--- src/rtl/pe_stream_responder.sv ---
// Round-robin responder for PE stream requests: reads filter words or input
// activations from a synchronous buffer SRAM and streams them to one PE with backpressure.
module pe_stream_responder #(
  parameter int unsigned NUM_PE    = 4,
  parameter int unsigned DATA_W    = 16,
  parameter int unsigned ADDR_W    = 12,
  parameter int unsigned LEN_W     = 10,
  parameter int unsigned NUM_LAYER = 4,
  parameter int unsigned K_W       = 4,
  parameter int unsigned L_W       = (NUM_LAYER > 1) ? $clog2(NUM_LAYER) : 1
) (
  input  logic                        clk,
  input  logic                        rst,
  input  logic [NUM_PE-1:0]           req_filter_valid,
  input  logic [NUM_PE*K_W-1:0]       req_filter_k,
  input  logic [NUM_PE*L_W-1:0]       req_layer,
  input  logic [NUM_PE-1:0]           req_input_valid,
  input  logic [NUM_LAYER*ADDR_W-1:0] cfg_w_base,
  input  logic [NUM_LAYER*LEN_W-1:0]  cfg_w_len,
  input  logic [ADDR_W-1:0]           cfg_in_base,
  input  logic [LEN_W-1:0]            cfg_in_len,
  output logic                        mem_rd_en,
  output logic [ADDR_W-1:0]           mem_rd_addr,
  input  logic [DATA_W-1:0]           mem_rd_data,
  output logic                        out_valid,
  output logic [DATA_W-1:0]           out_data,
  output logic [NUM_PE-1:0]           out_pe_sel,
  output logic                        out_is_filter,
  output logic                        out_last,
  input  logic                        out_ready,
  output logic [NUM_PE-1:0]           filter_finish,
  output logic [NUM_PE-1:0]           input_finish
);

  localparam int unsigned PE_W   = (NUM_PE > 1) ? $clog2(NUM_PE) : 1;
  localparam int unsigned PROD_W = K_W + LEN_W;

  typedef enum logic [2:0] {IDLE, ARB, LOAD, STREAM, DONE} state_t;

  state_t             state_q, state_d;
  logic [PE_W-1:0]    pe_q, pe_d, rr_q, rr_d;
  logic               is_filter_q, is_filter_d;
  logic [ADDR_W-1:0]  base_q, base_d;
  logic [LEN_W-1:0]   len_q, len_d, cnt_q, cnt_d;
  logic [NUM_PE-1:0]  ff_q, ff_d, if_q, if_d;

  logic [NUM_PE-1:0]  pend_f, pend_i;
  logic               found, gnt_filter;
  logic [PE_W-1:0]    gnt, idx;
  logic [L_W-1:0]     layer;
  logic [K_W-1:0]     k;
  logic [ADDR_W-1:0]  w_base, f_addr;
  logic [LEN_W-1:0]   w_len;
  logic [PROD_W-1:0]  prod;
  logic               accept, active;

  assign pend_f = req_filter_valid & ~ff_q;
  assign pend_i = req_input_valid & ~if_q;
  assign accept = (state_q == STREAM) && out_ready;
  assign active = (state_q == LOAD) || (state_q == STREAM);

  // Round-robin scan from rr_q; input requests win over filter within a PE
  always_comb begin
    found      = 1'b0;
    gnt        = '0;
    gnt_filter = 1'b0;
    idx        = '0;
    for (int unsigned i = 0; i < NUM_PE; i++) begin
      idx = PE_W'((32'(rr_q) + i) % NUM_PE);
      if (!found && (pend_i[idx] || pend_f[idx])) begin
        found      = 1'b1;
        gnt        = idx;
        gnt_filter = !pend_i[idx];
      end
    end
    layer  = req_layer[32'(gnt)*L_W +: L_W];
    k      = req_filter_k[32'(gnt)*K_W +: K_W];
    w_base = cfg_w_base[32'(layer)*ADDR_W +: ADDR_W];
    w_len  = cfg_w_len[32'(layer)*LEN_W +: LEN_W];
    prod   = PROD_W'(k) * PROD_W'(w_len);
    f_addr = w_base + ADDR_W'(prod);
  end

  // Next-state and memory/stream control
  always_comb begin
    state_d     = state_q;
    pe_d        = pe_q;
    rr_d        = rr_q;
    is_filter_d = is_filter_q;
    base_d      = base_q;
    len_d       = len_q;
    cnt_d       = cnt_q;
    ff_d        = ff_q & req_filter_valid;
    if_d        = if_q & req_input_valid;
    mem_rd_en   = 1'b0;
    mem_rd_addr = '0;
    out_valid   = 1'b0;
    out_last    = 1'b0;
    case (state_q)
      IDLE: state_d = ARB;
      ARB: begin
        if (found) begin
          pe_d        = gnt;
          is_filter_d = gnt_filter;
          base_d      = gnt_filter ? f_addr : cfg_in_base;
          len_d       = gnt_filter ? w_len : cfg_in_len;
          state_d     = ((gnt_filter ? w_len : cfg_in_len) == '0) ? DONE : LOAD;
        end
      end
      LOAD: begin
        mem_rd_en   = 1'b1;
        mem_rd_addr = base_q;
        cnt_d       = '0;
        state_d     = STREAM;
      end
      STREAM: begin
        out_valid   = 1'b1;
        mem_rd_en   = 1'b1;
        // Prefetch the next word on accept; a stall re-reads the current one
        mem_rd_addr = base_q + ADDR_W'(cnt_q) + ADDR_W'(accept);
        out_last    = (cnt_q == len_q - LEN_W'(1));
        if (accept && out_last) begin
          state_d = DONE;
        end else begin
          cnt_d = cnt_q + LEN_W'(accept);
        end
      end
      DONE: begin
        if (is_filter_q) ff_d[pe_q] = 1'b1;
        else             if_d[pe_q] = 1'b1;
        rr_d    = PE_W'((32'(pe_q) + 1) % NUM_PE);
        state_d = ARB;
      end
      default: state_d = IDLE;
    endcase
  end

  always_ff @(posedge clk) begin
    if (rst) begin
      state_q     <= IDLE;
      pe_q        <= '0;
      rr_q        <= '0;
      is_filter_q <= 1'b0;
      base_q      <= '0;
      len_q       <= '0;
      cnt_q       <= '0;
      ff_q        <= '0;
      if_q        <= '0;
    end else begin
      state_q     <= state_d;
      pe_q        <= pe_d;
      rr_q        <= rr_d;
      is_filter_q <= is_filter_d;
      base_q      <= base_d;
      len_q       <= len_d;
      cnt_q       <= cnt_d;
      ff_q        <= ff_d;
      if_q        <= if_d;
    end
  end

  assign out_data      = (state_q == STREAM) ? mem_rd_data : '0;
  assign out_pe_sel    = active ? (NUM_PE'(1) << pe_q) : '0;
  assign out_is_filter = active && is_filter_q;
  assign filter_finish = ff_q;
  assign input_finish  = if_q;

endmodule

--- config.mk ---
export PLATFORM = ihp-sg13g2
export DESIGN_NAME = pe_stream_responder
export DESIGN_NICKNAME = d
export VERILOG_FILES = /design/src/rtl/pe_stream_responder.sv
export SDC_FILE = /design/constraint.sdc
export NUM_CORES = 1
export LEC_CHECK = 0
export BUFFER_PORTS_ARGS = -buffer_cell sg13g2_buf_2
export CAP_MARGIN = 20
export CORE_ASPECT_RATIO = 1.1
export CORE_MARGIN = 20
export CORE_UTILIZATION = 51
export DETAILED_ROUTE_END_ITERATION = 10
export PLACE_DENSITY_LB_ADDON = 0.05
export SYNTH_ARGS = -nofsm -noshare
export SYNTH_HDL_FRONTEND = slang
export SYNTH_SLANG_ARGS = --single-unit
export TNS_END_PERCENT = 10
--- constraint.sdc ---
create_clock -name clk -period 3.2 [get_ports clk]
set_input_delay 0.32 -clock clk [delete_from_list [all_inputs] [get_ports clk]]
set_output_delay 0.32 -clock clk [all_outputs]
set_load 0.03 [all_outputs]
# After elaboration in Yosys (flattened, before gate mapping)
# Index checks and enable logic that the tools add are counted.
dict set report word_totals {
  rom_bits 0
  n_memories 0
  ramBits 0
  reg_bits 48
  latch_bits 0
  in_bits 161
}
dict set report op_classes {
  n_eq_ne 8
  magnitude_cmp 6
  multipliers 3
  shift 5
  n_mux 48
  div 0
  add_sub_neg 9
  bitwise_logic 8
  reduce_logical 27
}
# op count
set op_table {}
lappend op_table {{48-bit by 7-bit variable part select with 12-bit output} 1}
lappend op_table {{40-bit by 7-bit variable part select with 10-bit output} 1}
lappend op_table {{12-bit one-hot mux with 2 select lines} 1}
lappend op_table {{1-bit 2-to-1 mux} 20}
lappend op_table {{10-bit 2-to-1 mux} 2}
lappend op_table {{4-bit 2-to-1 mux} 5}
lappend op_table {{10-bit one-hot mux with 2 select lines} 1}
lappend op_table {{4-bit AND} 4}
lappend op_table {{1-bit binary-select mux with 2-bit select} 8}
lappend op_table {{16-bit 2-to-1 mux} 1}
lappend op_table {{16-bit by 5-bit variable part select with 4-bit output} 1}
lappend op_table {{2-bit by 3-bit < comparator with 1-bit output (second input constant)} 5}
lappend op_table {{12-bit by 1-bit adder with 12-bit output} 1}
lappend op_table {{12-bit by 10-bit adder with 12-bit output} 1}
lappend op_table {{12-bit adder} 1}
lappend op_table {{4-bit by 10-bit multiplier with 12-bit output} 1}
lappend op_table {{12-bit 2-to-1 mux} 1}
lappend op_table {{3-bit one-hot mux with 4 select lines} 1}
lappend op_table {{10-bit by 1-bit adder with 10-bit output} 1}
lappend op_table {{10-bit equality test} 1}
lappend op_table {{10-bit logical NOT} 1}
lappend op_table {{10-bit by 1-bit subtractor with 10-bit output (second input constant)} 1}
lappend op_table {{3-bit 2-to-1 mux} 3}
lappend op_table {{2-bit 2-to-1 mux} 4}
lappend op_table {{other kinds (22)} 47}

# Logic depth before layout (Yosys ltp)
# Gate-level depths: netlist (run 1).
dict set report logic_depth {
  depth_word 23
  mapped_depth 28
  mapped_depth_nobuf 20
}

# Worst setup path after synthesis (run 1)
# OpenSTA, ideal clock, no wires.
dict set report synth_path {
  path_type {register to register}
  startpoint {register if_q[2] (netlist: input_finish[2])}
  endpoint {register base_q[11]}
  arrival_ns 3.404
  setup_time_ns 0.138
  setup_slack_ns -0.342
  path_stages_with_launch 26
  period_less_slack_ns 3.542
  cell_sequence {dfrbpq_1 -> nand2b_2 -> a22oi_1 -> or2_1 -> a21o_1 -> buf_4 -> a21o_2 -> buf_8 -> mux4_1 -> buf_8 -> mux4_1 -> buf_4 -> xnor2_1 -> a21o_1 -> or3_1 -> a221oi_1 -> xor2_1 -> a21o_1 -> a221oi_1 -> buf_4 -> nand4_1 -> nand3_1 -> o21ai_1 -> a21oi_2 -> mux2_1 -> a221oi_1}
}
dict set report synth_via {
  elab_chain_len 21
  word_cells_on_any_way 46
}
# element line
set synth_rtl {}
lappend synth_rtl {{start, declared} 45} ;# logic [NUM_PE-1:0] ff_q, ff_d, if_q, if_d;
lappend synth_rtl {{start signal, assigned} 158} ;# if_q <= if_d;
lappend synth_rtl {{4-bit NOT *} 58} ;# assign pend_i = req_input_valid & ~if_q;
lappend synth_rtl {{4-bit AND *} 58}
lappend synth_rtl {{1-bit binary-select mux with 2-bit select} {70, 73}}
lappend synth_rtl {{1-bit 2-to-1 mux (implied by the code)} {70, 73}}
lappend synth_rtl {{1-bit logical OR} 70} ;# if (!found && (pend_i[idx] || pend_f[idx])) begin
lappend synth_rtl {{1-bit 2-to-1 mux} 70}
lappend synth_rtl {{1-bit logical NOT} 70}
lappend synth_rtl {{1-bit logical AND} 70}
lappend synth_rtl {{(+5 left out)} -}
lappend synth_rtl {{1-bit logical AND} 70}
lappend synth_rtl {{2-bit 2-to-1 mux} 70}
lappend synth_rtl {{8-bit by 4-bit variable part select with 2-bit output} 76} ;# layer = req_layer[32'(gnt)*L_W +: L_W];
lappend synth_rtl {{2-bit by 3-bit multiplier with 5-bit output} 79} ;# w_len = cfg_w_len[32'(layer)*LEN_W +: LEN_W];
lappend synth_rtl {{40-bit by 7-bit variable part select with 10-bit output} 79}
lappend synth_rtl {{4-bit by 10-bit multiplier with 12-bit output} 80} ;# prod = PROD_W'(k) * PROD_W'(w_len);
lappend synth_rtl {{12-bit adder} 81} ;# f_addr = w_base + ADDR_W'(prod);
lappend synth_rtl {{12-bit 2-to-1 mux} 105} ;# base_d = gnt_filter ? f_addr : cfg_in_base;
lappend synth_rtl {{end signal, assigned} 154} ;# base_q <= base_d;
lappend synth_rtl {{end, declared} 43} ;# logic [ADDR_W-1:0] base_q, base_d;
# Every way passes the cells marked *; elsewhere a longest branch is shown, timed or not. The select of a mux whose other input is x is not followed.
# A chain may end at the register's enable or synchronous reset.

# Worst setup path after layout (run 1)
dict set report layout_path {
  startpoint {register rr_q[1]}
  endpoint {register base_q[11]}
}
dict set report layout_via {
  elab_chain_len 19
  word_cells_on_any_way 55
}
# element line
set layout_rtl {}
lappend layout_rtl {{start, declared} 41} ;# logic [PE_W-1:0] pe_q, pe_d, rr_q, rr_d;
lappend layout_rtl {{start signal, assigned} 152} ;# rr_q <= rr_d;
lappend layout_rtl {{parallel branches: the longest is 19 deep, another holds 2-bit by 1-bit adder with 2-bit output} -}
# Parallel ways; which one is timed is not known. The select of a mux whose other input is x is not followed.

==> flow_metrics.tcl, run 1 <==
set metrics [dict create \
    status "complete, but fails checks" \
    violations "negative setup slack" \
    dieArea_um2 36900 \
    antenna_found_initial 0 \
    wl_metal4_um 1740 \
    synth-seq-cells 48 \
    fin_crit_sh_pct 115 \
    n_fill_cell 1141 \
    floorplan.initialDensity_pct 52.6 \
    core_um2 22400 \
    die_x_um 185 \
    drt-metal2-wl_um 17400 \
    r2r_slack_ns -0.49 \
    worst_r2r_endpoint "base_q[11]" \
    place_ws_ns -0.578 \
    place_congestion 0.634 \
    leakagePower_nw 471 \
    drcViolationCount 0 \
    peakVddDrop_mv 8.10 \
    nets 1595 \
    grt_start_max_net_pins 9 \
    reg2regPathDepth 25 \
    drt-pass1-iter-count 5 \
    drive_gt1_share_pct 22.8 \
    drtAntennaViolNets 0 \
    total_power_mw 3.46 \
    drv_fanout 0 \
    hold_viol_final 0 \
    period_needed_ns 3.69 \
    drv_cap 0 \
    crit_fanout 6 \
    worst_slew_pin_slew_ns 0.510 \
    hp-class "primary input to flip-flop" \
    crit_path_frequent_cell "a221oi_1" \
    cts.clk_slew.worst_paths_ns 0.03 \
    grt_first_pass_wirelength_um 48800 \
    n_antenna_cell 0 \
    grt_usage_pct 11.3 \
    hold_start "rst" \
    syn_area_um2 11800 \
    synth.top_cells.by_count "119 x nor2_1, 106 x nand2_1, 67 x xnor2_1, 56 x a21oi_1, 54 x o21ai_1" \
    slew_violations 0 \
    cts.path.max_buffers 2 \
    cts_tree "done" \
    wl_um 32300 \
    syn_area_per_cell_um2 12.9 \
    synth_top_cell_by_area "dfrbpq_1" \
    fmax_mhz 271 \
    netlist.area_leader.share_pct 20.0 \
    arrival_ns 3.73 \
    drtIter0Drc 518 \
    synth.area.top_cells "dfrbpq_1 20%, mux4_1 10%, xnor2_1 8.3%" \
    crit_path_top_delay_cell "mux4_1" \
    first_global_vias 7618 \
    tap_cells 0 \
    critPathMaxStageDelay_ns 0.25 \
    wl_metal3_um 13100 \
    num_io_pins 205 \
    setup_viol 15 \
    numCtsBuffers 9 \
    vias_per_cell 5.56 \
    area_growth_pct 39.3 \
    htreeDepth 3 \
    hpwl_um 26500 \
    fin_skew_ns 0.00350 \
    endpoint_kind "flip-flop" \
    rr_startpoint "rr_q[1]" \
    yosysMostFrequentCell "nor2_1" \
    syn_inst 915 \
    io_buffers 204 \
    hold_buffers 0 \
    fin_util_pct 73.3 \
    cts.sinks 48 \
    worst_slack_ns -0.493 \
    ys.flop_type "dfrbpq_1" \
    ys_types 41 \
    holdPathStages 2 \
    die-height_um 199 \
    clk_latency_ns 0.18 \
    slew_headroom_pct 79.7 \
    routedWlPerCell_um 22.5 \
    ys_seq_area_share_pct 20.0 \
    start_kind "flip-flop" \
    worstPathRequired_ns 3.23 \
    power_density_nw_per_um2 211 \
    rsz0062_at_grt "true" \
    globalRoute.totalOverflow 0 \
    hold_path_end "base_q[9]" \
    yosysWarningCount 1 \
    clockRootBuffer "buf_8" \
    worst-setup-path-type "flip-flop to flip-flop" \
    vias 7996 \
    rows 41 \
]
[metal layers]
layer / part of all wire, % / GRT usage [%] / vias up
Metal4: 5.4 / 0.870 / 2
Metal3: 41 / 16.3 / 290
Metal2: 54 / 29.7 / 3503
Metal5: 0.031 / 0 / -
Metal1: - / - / 4201
[flip-flops by register name, indices dropped and copies added (netlist names)]
register / count
base_q: 12
cnt_q: 10
filter_finish: 4
input_finish: 4
is_filter_q: 1
len_q: 10
pe_q: 2
rr_q: 2
state_q: 3
[timing repair]
action                     4_1_cts  5_1_grt
gates resized for setup         13       51
setup buffers                   45       20
pin swaps                       19       40
setup endpoints to repair        8       28
[critical path, delay by kind of cell (launching register included)]
| kind | cells | cell delay, ns |
|---|---|---|
| DFF | 1 | 0.22 |
| muxes | 3 | 0.52 |
| and+or+nand+nor | 4 | 0.54 |
| AOI/OAI and AO/OA | 11 | 1.46 |
| buffers and inverters | 5 | 0.53 |
| xor gates and xnor gates | 2 | 0.28 |
[how the worst max path moves through the flow]
stage                                   start    endpoint  slack [ns]  cells past startpoint
final                                 rr_q[1]  base_q[11]       -0.49                     25
after global placement    req_filter_valid[1]   base_q[6]       -0.52                     25
after detailed placement  req_filter_valid[3]  base_q[11]       -0.58                     24
after global routing                  rr_q[0]  base_q[11]       -0.70                     25
after CTS                             rr_q[0]  base_q[11]       -0.35                     26
after floorplan           req_filter_valid[3]  base_q[11]       -0.31                     25
[layout make-up]
cell class | instances | area (µm²) | area share [%]
Multi-Input combinational cell | 750 | 8490 | 51.7
Inverter | 40 | 229 | 1.39
Sequential cell | 48 | 2360 | 14.4
Clock buffer | 16 | 263 | 1.60
Tie cell | 48 | 348 | 2.12
Timing Repair Buffer | 537 | 4720 | 28.8
[power breakdown]
group	switching [mW]	internal, mW	total, mW
logic	1.07	1.08	2.15
registers	0.0338	0.878	0.912
clock network	0.160	0.231	0.391
total	1.26	2.19	3.46
[layout by cell type, fill, tap and decap left out, types with 37 or more instances in the layout]
cell type  instances
tiehi             48
dfrbpq_1          41
nand2_1          102
xnor2_1           67
buf_1            272
buf_2            245
nor2_1           115
and2_1            37
a21oi_1           49
o21ai_1           54
[logic make-up (layout without fill, tap and decap cells)]
logic type             Yosys count  in the layout  share of synthesized area, %
XOR/XNOR                        91             91                          11.2
other                            1             48                        0.0616
AND/OR/NAND/NOR                434            434                          31.5
AO/OA/AOI/OAI                  172            172                          15.0
multiplexers                    53             53                          13.5
buffers and inverters          116            593                          8.70
flip-flops                      48             48                          20.0
[stage by stage]
stage / instance area, µm² / hold WS, ns / instances / setup TNS (ns)
after CTS: 16100 / 0.307 / 1426 / -4.64
final: 16400 / 0.323 / 1439 / -3.64
after floorplan: 12100 / 0.292 / 962 / -1.30
after global routing: 16400 / 0.316 / 1439 / -8.05
after detailed placement: 15400 / 0.318 / 1365 / -3.81
after global placement: 15400 / 0.313 / 1365 / -3.36
No activity file was read; power rests on OpenSTA's default activity.
==> inputs of run 2 (changes only) <==
--- a/config.mk
+++ b/config.mk
@@ -5,12 +5,12 @@
 export SDC_FILE = /design/constraint.sdc
 export NUM_CORES = 1
 export LEC_CHECK = 0
-export BUFFER_PORTS_ARGS = -buffer_cell sg13g2_buf_2
 export CAP_MARGIN = 20
 export CORE_ASPECT_RATIO = 1.1
 export CORE_MARGIN = 20
-export CORE_UTILIZATION = 51
+export CORE_UTILIZATION = 56
 export DETAILED_ROUTE_END_ITERATION = 10
+export DONT_BUFFER_PORTS = 1
 export PLACE_DENSITY_LB_ADDON = 0.05
 export SYNTH_ARGS = -nofsm -noshare
 export SYNTH_HDL_FRONTEND = slang
==> run 2 against run 1 <==
Setup slack got worse by 0.098 ns. Sequential power hardly changed. Critical path depth stayed put. Global-route usage increased by 0.40 points. Routed wire length decreased by 4.9%. Power is 0.27% higher. Count of clock-buffer cells in the layout unchanged. Clock power about the same. Register-to-register slack got worse by 0.098 ns. Worst hold slack lost 0.12 ns. Highest routed layer unchanged. The flow still finishes with violations (negative setup slack). Combinational power about the same. Die area shrank 7.1%.
==> flow_metrics.tcl, run 2 (same netlist as run 1, synthesis figures left out) <==
set metrics [dict create \
    fin_crit_sh_pct 118 \
    hold_viol_final 0 \
    cts_tree "done" \
    final_common_cell "buf_1" \
    leakagePower_nw 444 \
    clockRootBuffer "buf_8" \
    core_um2 20300 \
    setup_tns_ns -9.98 \
    cts.sinks 48 \
    period_needed_ns 3.79 \
    grt_usage_pct 11.7 \
    clk_latency_ns 0.17 \
    fin_skew_ns 0.00249 \
    floorplan.initialDensity_pct 58.0 \
    arrival_ns 3.84 \
    vias 7435 \
    wl_um 30700 \
    violations "negative setup slack" \
    n_fill_cell 1010 \
    hp-class "primary input to flip-flop" \
    htreeDepth 3 \
    slew_headroom_pct 85.3 \
    grt_first_pass_wirelength_um 46600 \
    cts.path.max_buffers 2 \
    setup_viol 25 \
    worstPathRequired_ns 3.25 \
    rr_startpoint "rr_q[0]" \
    place_inst 1130 \
    hold_start "rst" \
    worst_r2r_endpoint "base_q[6]" \
    fin_cells 1215 \
    numCtsBuffers 9 \
    r2r_slack_ns -0.59 \
    dieArea_um2 34200 \
    status "complete, but fails checks" \
    die-height_um 192 \
    drcViolationCount 0 \
    holdPathStages 1 \
    hold_path_end "base_q[9]" \
    n_antenna_cell 0 \
    hpwl_um 25400 \
    top_register "base_q" \
    crit_fanout 7 \
    antenna_found_initial 0 \
    nets 1371 \
    io_buffers 0 \
    worst-setup-path-type "flip-flop to flip-flop" \
    worst_slew_pin_slew_ns 0.370 \
    vias_per_cell 6.12 \
    rsz0062_at_grt "true" \
    grt_start_max_net_pins 40 \
    num_io_pins 205 \
    final_cell_mix "249 x buf_1, 106 x nor2_1, 101 x nand2_1" \
    drtIter0Drc 538 \
    drtAntennaViolNets 0 \
    routedWlPerCell_um 25.3 \
    slew_violations 0 \
    fmax_mhz 264 \
    hold_buffers 0 \
    area_growth_pct 23.0 \
    globalRoute.totalOverflow 0 \
    cts.clk_slew.worst_paths_ns 0.03 \
    peakVddDrop_mv 7.12 \
    reg2regPathDepth 25 \
    largest_reg_flops 12 \
    power_density_nw_per_um2 239 \
    drv_cap 0 \
    worst_slack_ns -0.592 \
    reg_top3 "base_q x12, cnt_q x10, len_q x10" \
    drt-pass1-iter-count 5 \
    die_x_um 178 \
    rows 39 \
    tap_cells 0 \
    first_global_vias 7073 \
    endpoint_kind "flip-flop" \
    start_kind "flip-flop" \
    drive_gt1_share_pct 11.1 \
    place_congestion 0.658 \
    drv_fanout 0 \
]
run 2: worst max-delay path by stage:
| stage | start | endpoint | cells past startpoint |
|---|---|---|---|
| detailed placement | req_filter_valid[3] | base_q[10] | 26 |
| CTS | rr_q[0] | base_q[9] | 26 |
| global route | rr_q[0] | base_q[9] | 25 |
| global placement | req_filter_valid[1] | base_q[6] | 23 |
| floorplan | req_filter_valid[3] | base_q[11] | 25 |
| finish | rr_q[0] | base_q[6] | 25 |
run 2: layout make-up:
type                            instances  area, µm²  area share, %
Timing Repair Buffer                  313       2750           19.0
Clock buffer                           16        263           1.82
Tie cell                               48        348           2.40
Inverter                               40        225           1.55
Multi-Input combinational cell        750       8540           58.9
Sequential cell                        48       2360           16.3
run 2: worst max-delay path, cell delays in order, from the launching register on:
cell	delay, ns
dfrbpq_2	0.22
buf_8	0.10
nor2_2	0.07
a22oi_1	0.11
or2_1	0.13
a21o_1	0.14
a221oi_1	0.18
buf_2	0.15
mux4_1	0.17
buf_8	0.11
mux4_1	0.26
buf_1	0.10
xnor2_1	0.11
a21o_1	0.16
or3_1	0.16
a221oi_1	0.19
xor2_1	0.12
a21o_1	0.12
a221oi_1	0.26
buf_2	0.17
o21ai_1	0.10
a21o_1	0.13
a21o_1	0.11
nand3_1	0.05
mux2_1	0.16
a21oi_1	0.06
run 2: routing by layer:
layer	wire [µm]	global-route usage (%)	vias up
Metal1	-	-	3755
Metal2	16100	30.9	3320
Metal3	12600	16.9	356
Metal4	1960	0.596	4
Metal5	36	0	-
run 2: stage by stage:
step	hold slack (ns)	utilization [%]	power, mW	setup WS, ns	cell area (µm²)
6_report	0.203	71.4	3.47	-0.592	14500
2_1_floorplan	0.292	-	2.36	-0.315	12100
3_3_place_gp	0.306	65.5	2.81	-0.419	13300
4_1_cts	0.204	69.4	3.36	-0.458	14100
3_5_place_dp	0.315	65.5	2.88	-0.591	13300
5_1_grt	0.204	71.4	3.71	-0.802	14500
run 2: power by group:
| group | switching (mW) | total [mW] | internal, mW |
|---|---|---|---|
| registers | 0.0346 | 0.913 | 0.878 |
| logic | 1.10 | 2.16 | 1.06 |
| clock network | 0.157 | 0.389 | 0.231 |
| total | 1.30 | 3.47 | 2.17 |
run 2: timing repair:
action                                 CTS  global route
pin swaps                               25            40
endpoints found under the hold margin    0             0
setup buffers                           52            20
resized for setup                       26            54
setup endpoints to repair                8            28
==> inputs of run 3 (changes only) <==
--- a/config.mk
+++ b/config.mk
@@ -7,7 +7,6 @@
 export LEC_CHECK = 0
 export CAP_MARGIN = 20
 export CORE_ASPECT_RATIO = 1.1
-export CORE_MARGIN = 20
 export CORE_UTILIZATION = 56
 export DETAILED_ROUTE_END_ITERATION = 10
 export DONT_BUFFER_PORTS = 1
==> run 3 against run 2 <==
The flow still finishes with violations (negative setup slack). Clock skew grew 0.00065 ns. Power shrank 0.67%. Global-route usage grew 0.78 points.
==> flow_metrics.tcl, run 3 (same netlist as run 1, synthesis figures left out) <==
set metrics [dict create \
    drtIter0Drc 578 \
    floorplan.initialDensity_pct 58.0 \
    placed_cell_area_um2 13300 \
    hold_viol_final 0 \
    drv_cap 0 \
    peakVddDrop_mv 4.83 \
    period_needed_ns 3.72 \
    seqPwrFrac_pct 26.5 \
    wl_metal4_um 2120 \
    globalRoute.totalOverflow 0 \
    place_ws_ns -0.587 \
    comb_power_share_pct 62.1 \
    worst_slack_ns -0.517 \
    status "complete, but fails checks" \
    critical_path.endpoint "base_q[6]" \
    hp-class "primary input to flip-flop" \
    fin_cells 1206 \
    vias 7369 \
    place_congestion 0.674 \
    rows 39 \
    critPathMaxStageDelay_ns 0.31 \
    drtAntennaViolNets 0 \
    antenna_found_initial 0 \
    place_inst 1132 \
    clk_latency_ns 0.18 \
    drive_gt1_share_pct 10.5 \
    fmax_mhz 269 \
    clock_power_share_pct 11.3 \
    first_global_vias 7203 \
    rr_startpoint "rr_q[0]" \
    leakagePower_nw 440 \
    grt_first_pass_wirelength_um 47200 \
    drt-metal2-wl_um 15700 \
    worst-setup-path-type "flip-flop to flip-flop" \
    drcViolationCount 0 \
    nets 1362 \
    setup.worst_path.start "rr_q[0]" \
    final_common_cell "buf_1" \
    crit_fanout 8 \
    grt_usage_pct 12.5 \
    drv_fanout 0 \
    top_register "base_q" \
    cts.path.max_buffers 2 \
    wl_metal3_um 12300 \
    cts.clk_slew.worst_paths_ns 0.03 \
    total_power_mw 3.44 \
    worst_slew_pin_slew_ns 0.378 \
    dieArea_um2 32400 \
    fin_util_pct 70.8 \
    cts_tree "done" \
    slew_violations 0 \
    n_fill_cell 1071 \
    arrival_ns 3.77 \
    htreeDepth 3 \
    numCtsBuffers 9 \
    violations "negative setup slack" \
    start_kind "flip-flop" \
    clockRootBuffer "buf_8" \
    vias_per_cell 6.11 \
    fin_crit_sh_pct 116 \
    core_um2 20300 \
    cts.sinks 48 \
    swShare_pct 37.1 \
    crit_path_top_delay_cell "mux4_1" \
    num_io_pins 205 \
    die_x_um 173 \
    worst_r2r_endpoint "base_q[6]" \
    setup_viol 8 \
    n_antenna_cell 0 \
    r2r_slack_ns -0.52 \
    io_buffers 0 \
    wl_um 30100 \
    setup_tns_ns -3.34 \
    worstPathRequired_ns 3.25 \
    fin_hold_ws_ns 0.197 \
    rsz0062_at_grt "true" \
    final_cell_mix "252 x buf_1, 106 x nor2_1, 98 x nand2_1" \
    hold_buffers 0 \
    grt_start_max_net_pins 40 \
    p_switching_mw 1.28 \
    slew_headroom_pct 84.9 \
    endpoint_kind "flip-flop" \
    tap_cells 0 \
    design_area_um2 14400 \
    reg_top3 "base_q x12, cnt_q x10, len_q x10" \
    drt-pass1-iter-count 5 \
    routedWlPerCell_um 25.0 \
    fin_skew_ns 0.00313 \
    p_int_mw 2.16 \
    largest_reg_flops 12 \
    die-height_um 187 \
    hpwl_um 24900 \
    area_growth_pct 22.1 \
    power_density_nw_per_um2 239 \
    reg2regPathDepth 30 \
    crit_path_frequent_cell "buf_1" \
]
-- run 3: worst min-delay path by stage --
| stage | slack (ns) | cells after the start | start | endpoint |
|---|---|---|---|---|
| global placement | 0.31 | 2 | len_q[3] | len_q[3] |
| finish | 0.20 | 1 | rst | base_q[9] |
| detailed placement | 0.31 | 2 | len_q[3] | len_q[3] |
| floorplan | 0.29 | 2 | len_q[2] | len_q[2] |
| CTS | 0.20 | 1 | rst | base_q[9] |
| global route | 0.19 | 1 | rst | base_q[9] |
-- run 3: critical path, delay by kind of cell, from the launching register on --
kind | cells | cell delay [ns]
AOI/OAI and AO/OA | 5 | 0.60
xor gates and xnor gates | 2 | 0.27
buffers and inverters | 16 | 1.26
DFF | 1 | 0.23
muxes | 4 | 0.87
and+or+nand+nor | 3 | 0.37
-- run 3: power groups by stage --
| stage | Sequential [mW] | Combinational, mW | Clock (mW) |
|---|---|---|---|
| after floorplan | 0.905 | 1.45 | 0 |
| after global placement | 0.919 | 1.87 | 0 |
| after detailed placement | 0.920 | 1.94 | 0 |
| after CTS | 0.913 | 2.03 | 0.399 |
| after global routing | 0.918 | 2.34 | 0.418 |
| final | 0.913 | 2.14 | 0.390 |
-- run 3: final cells by class --
class                   instances  area [µm²]  area share (%)
tie cells                      48         348            2.42
clock buffers                  16         263            1.83
inverters                      40         229            1.59
multi-input cells             750        8570            59.6
repair buffers                304        2610            18.1
flip-flops and latches         48        2360            16.4
-- run 3: timing repair --
action	in CTS	in global routing
resized for setup	43	34
pin swaps	31	39
setup endpoints to repair	9	28
setup buffers	54	17
-- run 3: metal layers --
metal   vias to the layer above  GRT usage (%)  part of all wire [%]
Metal5                        -              0                     0
Metal4                        0          0.939                   7.0
Metal3                      346           17.4                    41
Metal2                     3279           34.0                    52
Metal1                     3744              -                     -
